## src/rtl/multiplier_pkg.sv

```systemverilog
// Shared constants and helpers for the structural array multiplier.
package multiplier_pkg;

    localparam int DEFAULT_WIDTH = 2;

    function automatic int calc_pw(input int width);
        return 2 * width;
    endfunction

    // Behavioural reference product, wide enough for the largest legal WIDTH.
    function automatic logic [31:0] mult_ref(input logic [15:0] a, input logic [15:0] b);
        return {16'd0, a} * {16'd0, b};
    endfunction

endpackage

```

## src/rtl/full_adder.sv

```systemverilog
// One-bit full adder cell; half-adder positions tie cin to zero.
module full_adder (
    input  logic a,
    input  logic b,
    input  logic cin,
    output logic s,
    output logic cout
);

    assign s    = a ^ b ^ cin;
    assign cout = (a & b) | (cin & (a ^ b));

endmodule

```

## src/rtl/multiplier_2x2.sv

```systemverilog
// Unsigned structural array multiplier (AND plane + ripple adder rows) with a registered output.
module multiplier_2x2
    import multiplier_pkg::*;
#(
    parameter  int WIDTH = DEFAULT_WIDTH,
    localparam int PW    = calc_pw(WIDTH)
) (
    input  logic             clk,
    input  logic             rst_n,
    input  logic             in_valid,
    input  logic [WIDTH-1:0] A,
    input  logic [WIDTH-1:0] B,
    output logic [PW-1:0]    P,
    output logic             out_valid
);

    logic [WIDTH-1:0] pp_s [WIDTH];
    logic [WIDTH-1:0] low_s;
    logic [PW-1:0]    prod_s;
    logic [PW-1:0]    p_d, p_q;
    logic             out_valid_d, out_valid_q;

    genvar i, j;

    for (i = 0; i < WIDTH; i++) begin : g_pp
        assign pp_s[i] = A & {WIDTH{B[i]}};
    end

    // Each row retires one product bit into low_s and passes its upper WIDTH bits on.
    for (i = 0; i < WIDTH; i++) begin : g_row
        logic [WIDTH-1:0] upper_s;
        if (i == 0) begin : g_first
            assign upper_s  = {1'b0, pp_s[0][WIDTH-1:1]};
            assign low_s[0] = pp_s[0][0];
        end else begin : g_add
            for (j = 0; j < WIDTH; j++) begin : g_bit
                logic cin_s, s_s, cout_s;
                if (j == 0) begin : g_cin0
                    assign cin_s    = 1'b0;
                    assign low_s[i] = s_s;
                end else begin : g_cinj
                    assign cin_s        = g_bit[j-1].cout_s;
                    assign upper_s[j-1] = s_s;
                end
                if (j == WIDTH - 1) begin : g_top
                    assign upper_s[WIDTH-1] = cout_s;
                end
                full_adder u_fa (
                    .a    (pp_s[i][j]),
                    .b    (g_row[i-1].upper_s[j]),
                    .cin  (cin_s),
                    .s    (s_s),
                    .cout (cout_s)
                );
            end
        end
    end

    assign prod_s = {g_row[WIDTH-1].upper_s, low_s};

    // Capture only on valid cycles so idle (possibly X) operands never reach P.
    always_comb begin
        p_d         = p_q;
        out_valid_d = in_valid;
        if (in_valid) begin
            p_d = prod_s;
        end else begin
            p_d = p_q;
        end
    end

    // Output register with asynchronous clear.
    always_ff @(posedge clk or negedge rst_n) begin
        if (!rst_n) begin
            p_q         <= {PW{1'b0}};
            out_valid_q <= 1'b0;
        end else begin
            p_q         <= p_d;
            out_valid_q <= out_valid_d;
        end
    end

    assign P         = p_q;
    assign out_valid = out_valid_q;

endmodule

```

## config.mk

```make
export PLATFORM = asap7
export DESIGN_NAME = multiplier_2x2
export DESIGN_NICKNAME = d
export VERILOG_FILES = /design/src/rtl/multiplier_pkg.sv /design/src/rtl/full_adder.sv /design/src/rtl/multiplier_2x2.sv
export SDC_FILE = /design/constraint.sdc
export NUM_CORES = 1
export LEC_CHECK = 0
export BUFFER_PORTS_ARGS = -buffer_cell BUFx2_ASAP7_75t_R
export CORE_AREA = 0.5 0.5 4.6 4.8
export CORNER = BC
export CTS_CLUSTER_DIAMETER = 5
export DETAILED_ROUTE_END_ITERATION = 8
export DIE_AREA = 0 0 5.1 5.3
export HOLD_SLACK_MARGIN = 3.0
export PLACE_DENSITY = 0.54
export SLEW_MARGIN = 5
export SYNTH_ARGS = -nofsm -noshare
export SYNTH_HDL_FRONTEND = slang
export SYNTH_SLANG_ARGS = --single-unit
```

## constraint.sdc

```tcl
# times in ps, capacitances in fF
create_clock -name clk -period 170 [get_ports clk]
set_input_delay 25.5 -clock clk [delete_from_list [all_inputs] [get_ports clk]]
set_output_delay 25.5 -clock clk [all_outputs]
set_load 0.5 [all_outputs]
```

## Word level (Yosys, flattened, before mapping)

Index checks and enable logic that the tools add are counted.

| word-level totals | value |
|---|---|
| bits in registers | 5 |
| input bits | 7 |
| output and inout bits | 5 |
| logic and storage cells | 8 |

| cells by class | value |
|---|---|
| bitwise logic cells | 6 |

Operators with widths:

| cell | number |
|---|---|
| AND 2 bit | 2 |
| AND 1 bit | 2 |
| bitwise XOR 1 bit | 2 |

## Depth between registers and ports, before layout

Gate-level depths: netlist of run 1.

| depth | value |
|---|---|
| depth after elaboration | 3 |
| depth in mapped cells | 3 |
| depth with buffers taken out | 3 |

## Modules after synthesis

A second synthesis of run 1 with hierarchy kept.

| second synthesis, totals | value |
|---|---|
| cells, all modules | 30 |
| area total of the unflattened synthesis | 3.966 um2 |

Modules (own cells, without submodules):

| module | times used | cells an instance | area an instance (um2) | seq. area each (um2) |
|---|---|---|---|---|
| multiplier_2x2 | 1 | 24 | 3.266 | 1.895 |
| full_adder | 2 | 3 | 0.350 | 0.000 |

## Least setup slack after synthesis of run 1

No wires, ideal clock.

| timing path | value |
|---|---|
| path kind | reg-to-reg |
| start point | reg, netlist name P[1] |
| end point | reg p_q[1], in the netlist P[1] |
| library setup time | 14.7 ps |
| data arrival time | 68.4 ps |
| required time | 155.3 ps |
| slack | 86.9 ps |
| stages on the path, launching flop included | 3 |
| path buffers | 0 |
| clock period less this slack | 83.1 ps |
| cells stage by stage | DFFASRHQNx1 > NAND2x1 > OA21x2 |

RTL lines:

| item | RTL line | text |
|---|---|---|
| to (signal assigned) | multiplier_2x2.sv:75 | `p_q <= {PW{1'b0}};` |
| to (signal assigned) | multiplier_2x2.sv:78 | `p_q <= p_d;` |
| to (decl) | multiplier_2x2.sv:20 | `logic [PW-1:0] p_d, p_q;` |

## Final worst setup path of run 1

| timing path | value |
|---|---|
| start point | reg p_q[1], in the netlist P[1] |
| end point | out P[1] |

RTL lines:

| item | RTL line | text |
|---|---|---|
| to (decl) | multiplier_2x2.sv:13 | `output logic [PW-1:0] P,` |

No word-level cell between the ends.

==> flow_metrics.py, run 1 <==
metrics = {
    "route": {
        "drt_iter0_markers": 0,
        "wl_m2_microns": 23,
        "vias_per_cell": 3.53,
        "dr_wl_m3_microns": 21,
        "wl_per_cell_microns": 0.733,
        "drc_errors": 0,
        "drt_pass1_iterations": 1,
        "wl_microns": 55,
        "ant_nets": 0,
        "route.m4.wl_microns": 6,
        "highest_layer": "M5",
        "vias": 265,
    },
    "cts": {
        "cts_tree": "built",
        "cts_made_buffers": 3,
        "cts-root-buf": "BUFx2",
        "cts-resized-gates": 0,
        "cts_sinks": 5,
        "post-cts-setup-buffers": 0,
        "path_clk_slew_ps": 9,
        "cts_buffer_depth": 2,
        "clock_latency_ps": 26,
        "htree_levels": 1,
    },
    "place": {
        "post-dp-hpwl_microns": 48.4,
        "numPortBuffers": 11,
        "place_inst": 69,
        "pre_cts_ws_ps": 68.6,
        "place.gp.congestion": 0.472,
    },
    "job": {
        "maxCapViolations": 0,
    },
    "critical_path": {
        "cp-start-kind": "flip-flop",
        "worstPathArrival_ps": 92,
        "worst-setup-path-type": "reg -> out",
        "worstPathMaxFanout": 2,
        "rr_worst_depth": 2,
        "endpoint_kind": "output pin",
        "cp.required_ps": 145,
    },
    "timing": {
        "setup_slack_ps": 52.8,
        "setup_viol": 0,
        "skew_ps": 0,
        "hold_viol": 0,
        "maxSlewHeadroom": 0.918,
        "final.setup.tns_ps": 0,
        "max_freq_ghz": 8.53,
        "whs_ps": 5.57,
        "report.final.slew_viol_count": 0,
        "period_share": 0.689,
        "period_minus_slack_ps": 117,
        "worst_pin_slew_ps": 26.4,
        "rsz0062_at_grt": "false",
    },
    "cells_and_area": {
        "mostFrequentLayoutCell": "BUFx2",
        "layout_common_cells": "BUFx2 (17), INVx1 (6), DFFASRHQNx1 (5), TIEHIx1 (5)",
        "area_delta_synth_final_pct": 64.6,
        "drive_gt1_frac": 0.489,
        "n_antenna_cell": 0,
        "nets": 53,
        "stdcell_count": 75,
    },
    "yosys": {
        "syn_avg_cell_area_sq_um": 0.148,
        "synthCells": 24,
        "synthDistinctLibCells": 13,
        "ys_ff_latch": 5,
        "synth_seq_area_share": 0.535,
        "ys_warn_count": 1,
        "synth_area_sq_um": 3.54,
    },
    "floorplan": {
        "dieArea_sq_um": 27.0,
        "die_w_microns": 5.10,
        "num_rows": 15,
        "coreArea_sq_um": 16.4,
        "die_h_microns": 5.30,
        "start_util": 0.216,
        "pin_count": 12,
    },
    "run_status": {
        "status": "complete, no violations",
    },
    "global_routing": {
        "track_usage": 0.0335,
        "grt_pass1_vias": 281,
        "grt_max_degree": 6,
        "gr-total-overflow": 0,
        "grt_pass1_wl_microns": 99,
    },
    "power_and_ir_drop": {
        "power_density_mw_per_mm2": 18400,
        "power.ir.vdd_worst_uv": 3130,
        "p_leak_nw": 2.55,
    },
    "hold_path": {
        "min_path_type": "in -> async",
    },
}
## kinds of logic after synthesis
group | Yosys count | share of synthesized area
other cells | 1 | 0.0123
xor+xnor | 1 | 0.0494
buf+inv | 6 | 0.0741
flops | 5 | 0.535
compound gates | 4 | 0.111
simple gates | 7 | 0.218
## sequential cells by signal (all words and copies together), names as in the netlist
register / cells
P: 4
out_valid: 1
## metal layers
layer | track usage | vias up
M5 | 0.0366 | 0
M3 | 0.0539 | 15
M7 | 0 | -
M4 | 0.0124 | 5
M2 | 0.0658 | 135
M6 | 0 | 0
M1 | - | 110
## synthesized netlist by cell type
cell type    number  share of area
INVx1             6          0.074
AND5x1            1          0.033
DFFASRHQNx1       5           0.53
AND4x1            1          0.029
AO21x2            2          0.058
XNOR2x1           1          0.049
NAND2x2           1          0.041
NAND2x1           2          0.049
AND3x1            1          0.025
AND2x4            1          0.041
AO21x1            1          0.025
OA21x2            1          0.029
TIEHIx1           1          0.012
## metrics by stage
| stage | instance area, sq um | power [mW] | utilization |
|---|---|---|---|
| final | 5.83 | 0.107 | 0.356 |
| after global routing | 5.83 | 0.112 | 0.356 |
| after CTS | 5.83 | 0.108 | 0.356 |
| after detailed placement | 5.39 | 0.0590 | 0.329 |
| after global placement | 5.39 | 0.0588 | 0.329 |
| after floorplan | 3.72 | 0.0484 | - |
## what timing repair did
action,in CTS,in global routing
endpoints found under the hold margin,6,0
hold buffers,2,0
setup endpoints to repair,0,0
## worst max-delay path: stages (launching register included)
cell and delay (ps):
DFFASRHQNx1 44, INVx1 9, BUFx2 13
## layout make-up
cell class	instances	area, sq um
clock buffers	4	0.292
flip-flops and latches	5	1.90
tie cells	5	0.219
repair buffers	13	0.948
well taps	30	0.875
inverters	6	0.262
multi-input cells	12	1.34
fillers	102	10.6
## where the power goes
group | leakage, nW | internal, mW | switching (mW)
registers | 0.557 | 0.0359 | 0.00147
logic | 1.82 | 0.0117 | 0.0100
clock network | 0.174 | 0.0308 | 0.0173
total | 2.55 | 0.0785 | 0.0288
## path summary, 6_finish.rpt
kind	start	to	slack (ps)
setup reg to reg	P[1]$_DFFE_PN0P_	P[1]$_DFFE_PN0P_	84
max in group asynchronous	rst_n	P[2]$_DFFE_PN0P_	154
min in group clk	in_valid	out_valid$_DFF_PN0_	15
hold / removal	rst_n	P[1]$_DFFE_PN0P_	6
hold reg to reg	P[0]$_DFFE_PN0P_	P[0]$_DFFE_PN0P_	48
setup / recovery	P[1]$_DFFE_PN0P_	P[1]	53
Power figures use the tool's default switching activity.
==> run 2: changes to the inputs <==
Clock period 170 ps to 120 ps, I/O delays scaled along.
==> run 2 against run 1 <==
Effect of this change:
- utilization rose by 0.44 points
- critical endpoint unchanged
- via count rose by 1.5%
- sequential power rose by 42%
- sequential cell count did not move
- total power rose by 42%
- register-to-register slack got worse by 50 ps
- largest cell class unchanged
- hold slack improved by 2.0 ps
- final cell count rose by 1.3%
- clock-buffer cell count did not move
- clock skew did not move
==> flow_metrics.py, run 2 (same netlist as run 1, synthesis figures left out) <==
metrics = {
    "cts": {
        "htree_levels": 1,
        "clock_latency_ps": 26,
        "cts-root-buf": "BUFx2",
        "cts_made_buffers": 3,
        "hold_buffers": 3,
        "cts_buffer_depth": 2,
        "post-cts-setup-buffers": 0,
        "path_clk_slew_ps": 9,
        "cts-resized-gates": 0,
        "cts_tree": "built",
        "cts_sinks": 5,
    },
    "timing": {
        "setup_slack_ps": 10.4,
        "max_freq_ghz": 9.12,
        "period_share": 0.914,
        "report.final.slew_viol_count": 0,
        "hold_viol": 0,
        "period_minus_slack_ps": 110,
        "skew_ps": 0,
        "setup_viol": 0,
        "final.setup.tns_ps": 0,
        "whs_ps": 7.60,
        "rsz0062_at_grt": "false",
        "worst_pin_slew_ps": 26.4,
        "maxSlewHeadroom": 0.918,
    },
    "critical_path": {
        "critPathSlowestCell": "DFFASRHQNx1",
        "crit_buf_inv": 2,
        "crit_chain": "INVx1, BUFx2",
        "critical_path.max_stage_delay_ps": 44,
        "worstPathMaxFanout": 2,
        "cp-start-kind": "flip-flop",
        "cp.required_ps": 102,
        "worstPathArrival_ps": 92,
        "crit_family": "flip-flops",
        "endpoint_kind": "output pin",
        "worst-setup-path-type": "reg -> out",
    },
    "cells_and_area": {
        "final_util": 0.360,
        "n_antenna_cell": 0,
        "fin_area_sq_um": 5.90,
        "layout_common_cells": "BUFx2 (18), INVx1 (6), DFFASRHQNx1 (5), TIEHIx1 (5)",
        "n_fill_cell": 102,
        "area_delta_synth_final_pct": 66.7,
        "mostFrequentLayoutCell": "BUFx2",
        "stdcell_count": 76,
        "largest_reg_flops": 4,
        "drive_gt1_frac": 0.500,
        "nets": 54,
    },
    "global_routing": {
        "grt_max_degree": 6,
        "track_usage": 0.0332,
        "grt_pass1_vias": 282,
        "grt_pass1_wl_microns": 99,
        "gr-total-overflow": 0,
    },
    "route": {
        "vias_per_cell": 3.54,
        "drt_pass1_iterations": 1,
        "wl_microns": 55,
        "drc_errors": 0,
        "wl_per_cell_microns": 0.724,
        "vias": 269,
        "ant_nets": 0,
        "drt_iter0_markers": 0,
    },
    "place": {
        "place.gp.congestion": 0.472,
        "pre_cts_ws_ps": 26.1,
        "numPortBuffers": 11,
        "post-dp-hpwl_microns": 48.4,
        "place_area_sq_um": 5.39,
        "place_inst": 69,
    },
    "power_and_ir_drop": {
        "power.ir.vdd_worst_uv": 4620,
        "power.total_uw": 153,
        "p_leak_nw": 2.60,
        "power_density_mw_per_mm2": 25800,
    },
    "run_status": {
        "status": "complete, no violations",
    },
    "job": {
        "maxCapViolations": 0,
    },
    "floorplan": {
        "die_w_microns": 5.10,
        "coreArea_sq_um": 16.4,
        "num_rows": 15,
        "die_h_microns": 5.30,
        "start_util": 0.216,
        "pin_count": 12,
        "dieArea_sq_um": 27.0,
    },
    "hold_path": {
        "min_path_type": "in -> reg",
    },
}
run 2: cell count changes in the layout (fill, tap and decap cells not counted), sizes merged:
cell	change
BUF	+1
run 2: area by class of cell:
cell class | instances | area (sq um) | area share
Sequential cell | 5 | 1.90 | 0.321
Tap cell | 30 | 0.875 | 0.148
Multi-Input combinational cell | 12 | 1.34 | 0.227
Inverter | 6 | 0.262 | 0.0444
Timing Repair Buffer | 14 | 1.02 | 0.173
Tie cell | 5 | 0.219 | 0.0370
Clock buffer | 4 | 0.292 | 0.0494
run 2: worst reg2reg max path, stage by stage, from the launching register on:
cell	delay, ps
DFFASRHQNx1	44
NAND2x1	13
OA21x2	16
run 2: final timing paths:
check,startpoint,to,slack [ps],cells past startpoint
max,P[1]$_DFFE_PN0P_,P[1],10,2
min,in_valid,out_valid$_DFF_PN0_,8,2
max reg2reg,P[1]$_DFFE_PN0P_,P[1]$_DFFE_PN0P_,34,2
min reg2reg,P[0]$_DFFE_PN0P_,P[0]$_DFFE_PN0P_,48,2
max in group asynchronous,rst_n,P[2]$_DFFE_PN0P_,99,3
min in group asynchronous,rst_n,P[1]$_DFFE_PN0P_,10,3
run 2: routing by layer:
| layer | up-vias | global-route usage | wire length (microns) |
|---|---|---|---|
| M1 | 112 | - | - |
| M2 | 137 | 0.0674 | 23 |
| M3 | 15 | 0.0514 | 21 |
| M4 | 5 | 0.0124 | 6 |
| M5 | 0 | 0.0366 | 4 |
| M6 | 0 | 0 | 0 |
| M7 | - | 0 | 0 |
run 2: report_power, final:
part | internal [mW] | switching, mW
Combinational | 0.0172 | 0.0143
Clock | 0.0436 | 0.0245
Sequential | 0.0509 | 0.00208
Total | 0.112 | 0.0409
==> run 3: changes to the inputs <==
--- a/config.mk
+++ b/config.mk
@@ -8,3 +8,3 @@
 export BUFFER_PORTS_ARGS = -buffer_cell BUFx2_ASAP7_75t_R
-export CORE_AREA = 0.5 0.5 4.6 4.8
+export CORE_AREA = 1 1 5.1 5.3
 export CORNER = BC
@@ -12,6 +12,5 @@
 export DETAILED_ROUTE_END_ITERATION = 8
-export DIE_AREA = 0 0 5.1 5.3
+export DIE_AREA = 0 0 6.1 6.3
 export HOLD_SLACK_MARGIN = 3.0
 export PLACE_DENSITY = 0.54
-export SLEW_MARGIN = 5
 export SYNTH_ARGS = -nofsm -noshare
--- a/constraint.sdc
+++ b/constraint.sdc
@@ -4,2 +4,2 @@
 set_output_delay 18 -clock clk [all_outputs]
-set_load 0.5 [all_outputs]
+set_load 10 [all_outputs]
==> run 3 against run 2 <==
Effect of this change:
- register-to-register slack got worse by 9 ps
- sequential cell count unchanged
- worst setup slack got worse by 6.8 ps
- maximum frequency decreased by 5.8%
- sequential power about the same
- cell area increased by 3.5%
- sequential share of layout area decreased by 1.1 points
- utilization increased by 1.2 points
- first-iteration DRC count unchanged
- critical endpoint is now P[2]
- largest power group unchanged
==> flow_metrics.py, run 3 (same netlist as run 1, synthesis figures left out) <==
metrics = {
    "power_and_ir_drop": {
        "power_density_mw_per_mm2": 28600,
        "power.ir.vdd_worst_uv": 5330,
        "p_leak_nw": 2.81,
        "power.total_uw": 175,
    },
    "cells_and_area": {
        "layout_common_cells": "BUFx2 (14), INVx1 (6), DFFASRHQNx1 (5), TIEHIx1 (5), BUFx3 (3)",
        "drive_gt1_frac": 0.511,
        "stdcell_count": 77,
        "nets": 55,
        "area_delta_synth_final_pct": 72.4,
        "mostFrequentLayoutCell": "BUFx2",
        "n_antenna_cell": 0,
        "largest_reg_flops": 4,
    },
    "timing": {
        "skew_ps": 0,
        "maxSlewHeadroom": 0.892,
        "final.setup.tns_ps": 0,
        "max_freq_ghz": 8.59,
        "report.final.slew_viol_count": 0,
        "rsz0062_at_grt": "false",
        "period_minus_slack_ps": 116,
        "hold_viol": 0,
        "worst_pin_slew_ps": 34.5,
        "period_share": 0.970,
        "setup_viol": 0,
    },
    "critical_path": {
        "worst-path-stages": 2,
        "endpoint_kind": "output pin",
        "timing.rr.start": "P[1]$_DFFE_PN0P_",
        "worst-setup-path-type": "reg -> out",
        "crit_chain": "INVx1, BUFx4f",
        "rr_endpoint": "P[1]$_DFFE_PN0P_",
        "worstPathMaxFanout": 2,
        "reg2reg_slack_ps": 24,
        "startpoint": "P[2]$_DFFE_PN0P_",
        "rr_worst_depth": 3,
        "critPathSlowestCell": "DFFASRHQNx1",
        "crit_buf_inv": 2,
        "cp.required_ps": 102,
        "cp-start-kind": "flip-flop",
        "critical_path.max_stage_delay_ps": 40,
        "crit_end": "P[2]",
        "worstPathArrival_ps": 98,
        "crit_family": "flip-flops",
    },
    "floorplan": {
        "pin_count": 12,
        "dieArea_sq_um": 38.4,
        "die_h_microns": 6.30,
        "coreArea_sq_um": 16.4,
        "start_util": 0.216,
        "num_rows": 15,
        "die_w_microns": 6.10,
    },
    "run_status": {
        "status": "complete, no violations",
    },
    "cts": {
        "cts-root-buf": "BUFx2",
        "cts_buffer_depth": 2,
        "cts_tree": "built",
        "cts_made_buffers": 3,
        "cts_sinks": 5,
        "path_clk_slew_ps": 9,
        "clock_latency_ps": 26,
        "htree_levels": 1,
    },
    "global_routing": {
        "track_usage": 0.0258,
        "grt_max_degree": 6,
        "grt_pass1_vias": 306,
        "grt_pass1_wl_microns": 118,
        "gr-total-overflow": 0,
    },
    "place": {
        "numPortBuffers": 11,
        "post-dp-hpwl_microns": 51,
        "place.gp.congestion": 0.466,
        "place_inst": 69,
    },
    "route": {
        "vias_per_cell": 3.52,
        "wl_per_cell_microns": 0.805,
        "drc_errors": 0,
        "drt_iter0_markers": 0,
        "drt_pass1_iterations": 1,
        "wl_microns": 62,
        "vias": 271,
        "ant_nets": 0,
    },
    "job": {
        "maxCapViolations": 0,
    },
    "hold_path": {
        "min_path_type": "in -> reg",
    },
}
## run 3: final cells by class
cell class / count / area [sq um]
Tie cell: 5 / 0.219
Fill cell: 104 / 10.3
Clock buffer: 4 / 0.292
Multi-Input combinational cell: 12 / 1.34
Tap cell: 30 / 0.875
Timing Repair Buffer: 15 / 1.22
Sequential cell: 5 / 1.90
Inverter: 6 / 0.262
## run 3: repair_timing
item,4_1_cts,5_1_grt
endpoints found under the hold margin,6,0
setup endpoints to repair,3,3
setup buffers,0,1
gates resized for setup,3,3
hold buffers,3,0
## run 3: power breakdown
group	switching, mW	internal, mW	leakage [nW]
Clock	0.0247	0.0436	0.174
Sequential	0.00181	0.0509	0.557
Combinational	0.0321	0.0218	2.08
## run 3: worst reg2reg max path, stage by stage, from the launching register on
cell         delay (ps)
DFFASRHQNx1          42
BUFx3                17
NAND2x1               9
OA21x2               16
## run 3: stage by stage
stage | hold slack (ps) | utilization | instance area [sq um] | setup slack (ps)
CTS | 6.86 | 0.363 | 5.95 | 0.127
global route | 6.80 | 0.372 | 6.11 | 0.438
floorplan | 1.10 | - | 3.72 | 15.2
detailed placement | 18.5 | 0.329 | 5.39 | 25.8
finish | 7.42 | 0.372 | 6.11 | 3.60
global placement | 18.2 | 0.329 | 5.39 | 26.3
## run 3: how the worst min path moves through the flow
stage | startpoint | endpoint | slack, ps | cells past startpoint
2_1_floorplan | rst_n | P[0]$_DFFE_PN0P_ | 1 | 0
3_3_place_gp | rst_n | P[1]$_DFFE_PN0P_ | 18 | 1
3_5_place_dp | rst_n | P[1]$_DFFE_PN0P_ | 19 | 1
4_1_cts | in_valid | out_valid$_DFF_PN0_ | 7 | 2
5_1_grt | in_valid | out_valid$_DFF_PN0_ | 7 | 2
6_report | in_valid | out_valid$_DFF_PN0_ | 7 | 2
## run 3: metal layers
metal,global-route usage,up-vias,wire length [microns]
M2,0.0464,136,25
M3,0.0374,17,21
M4,0.0183,5,10
M6,0,0,0
M7,0,-,0
M1,-,113,-
M5,0.0294,0,4
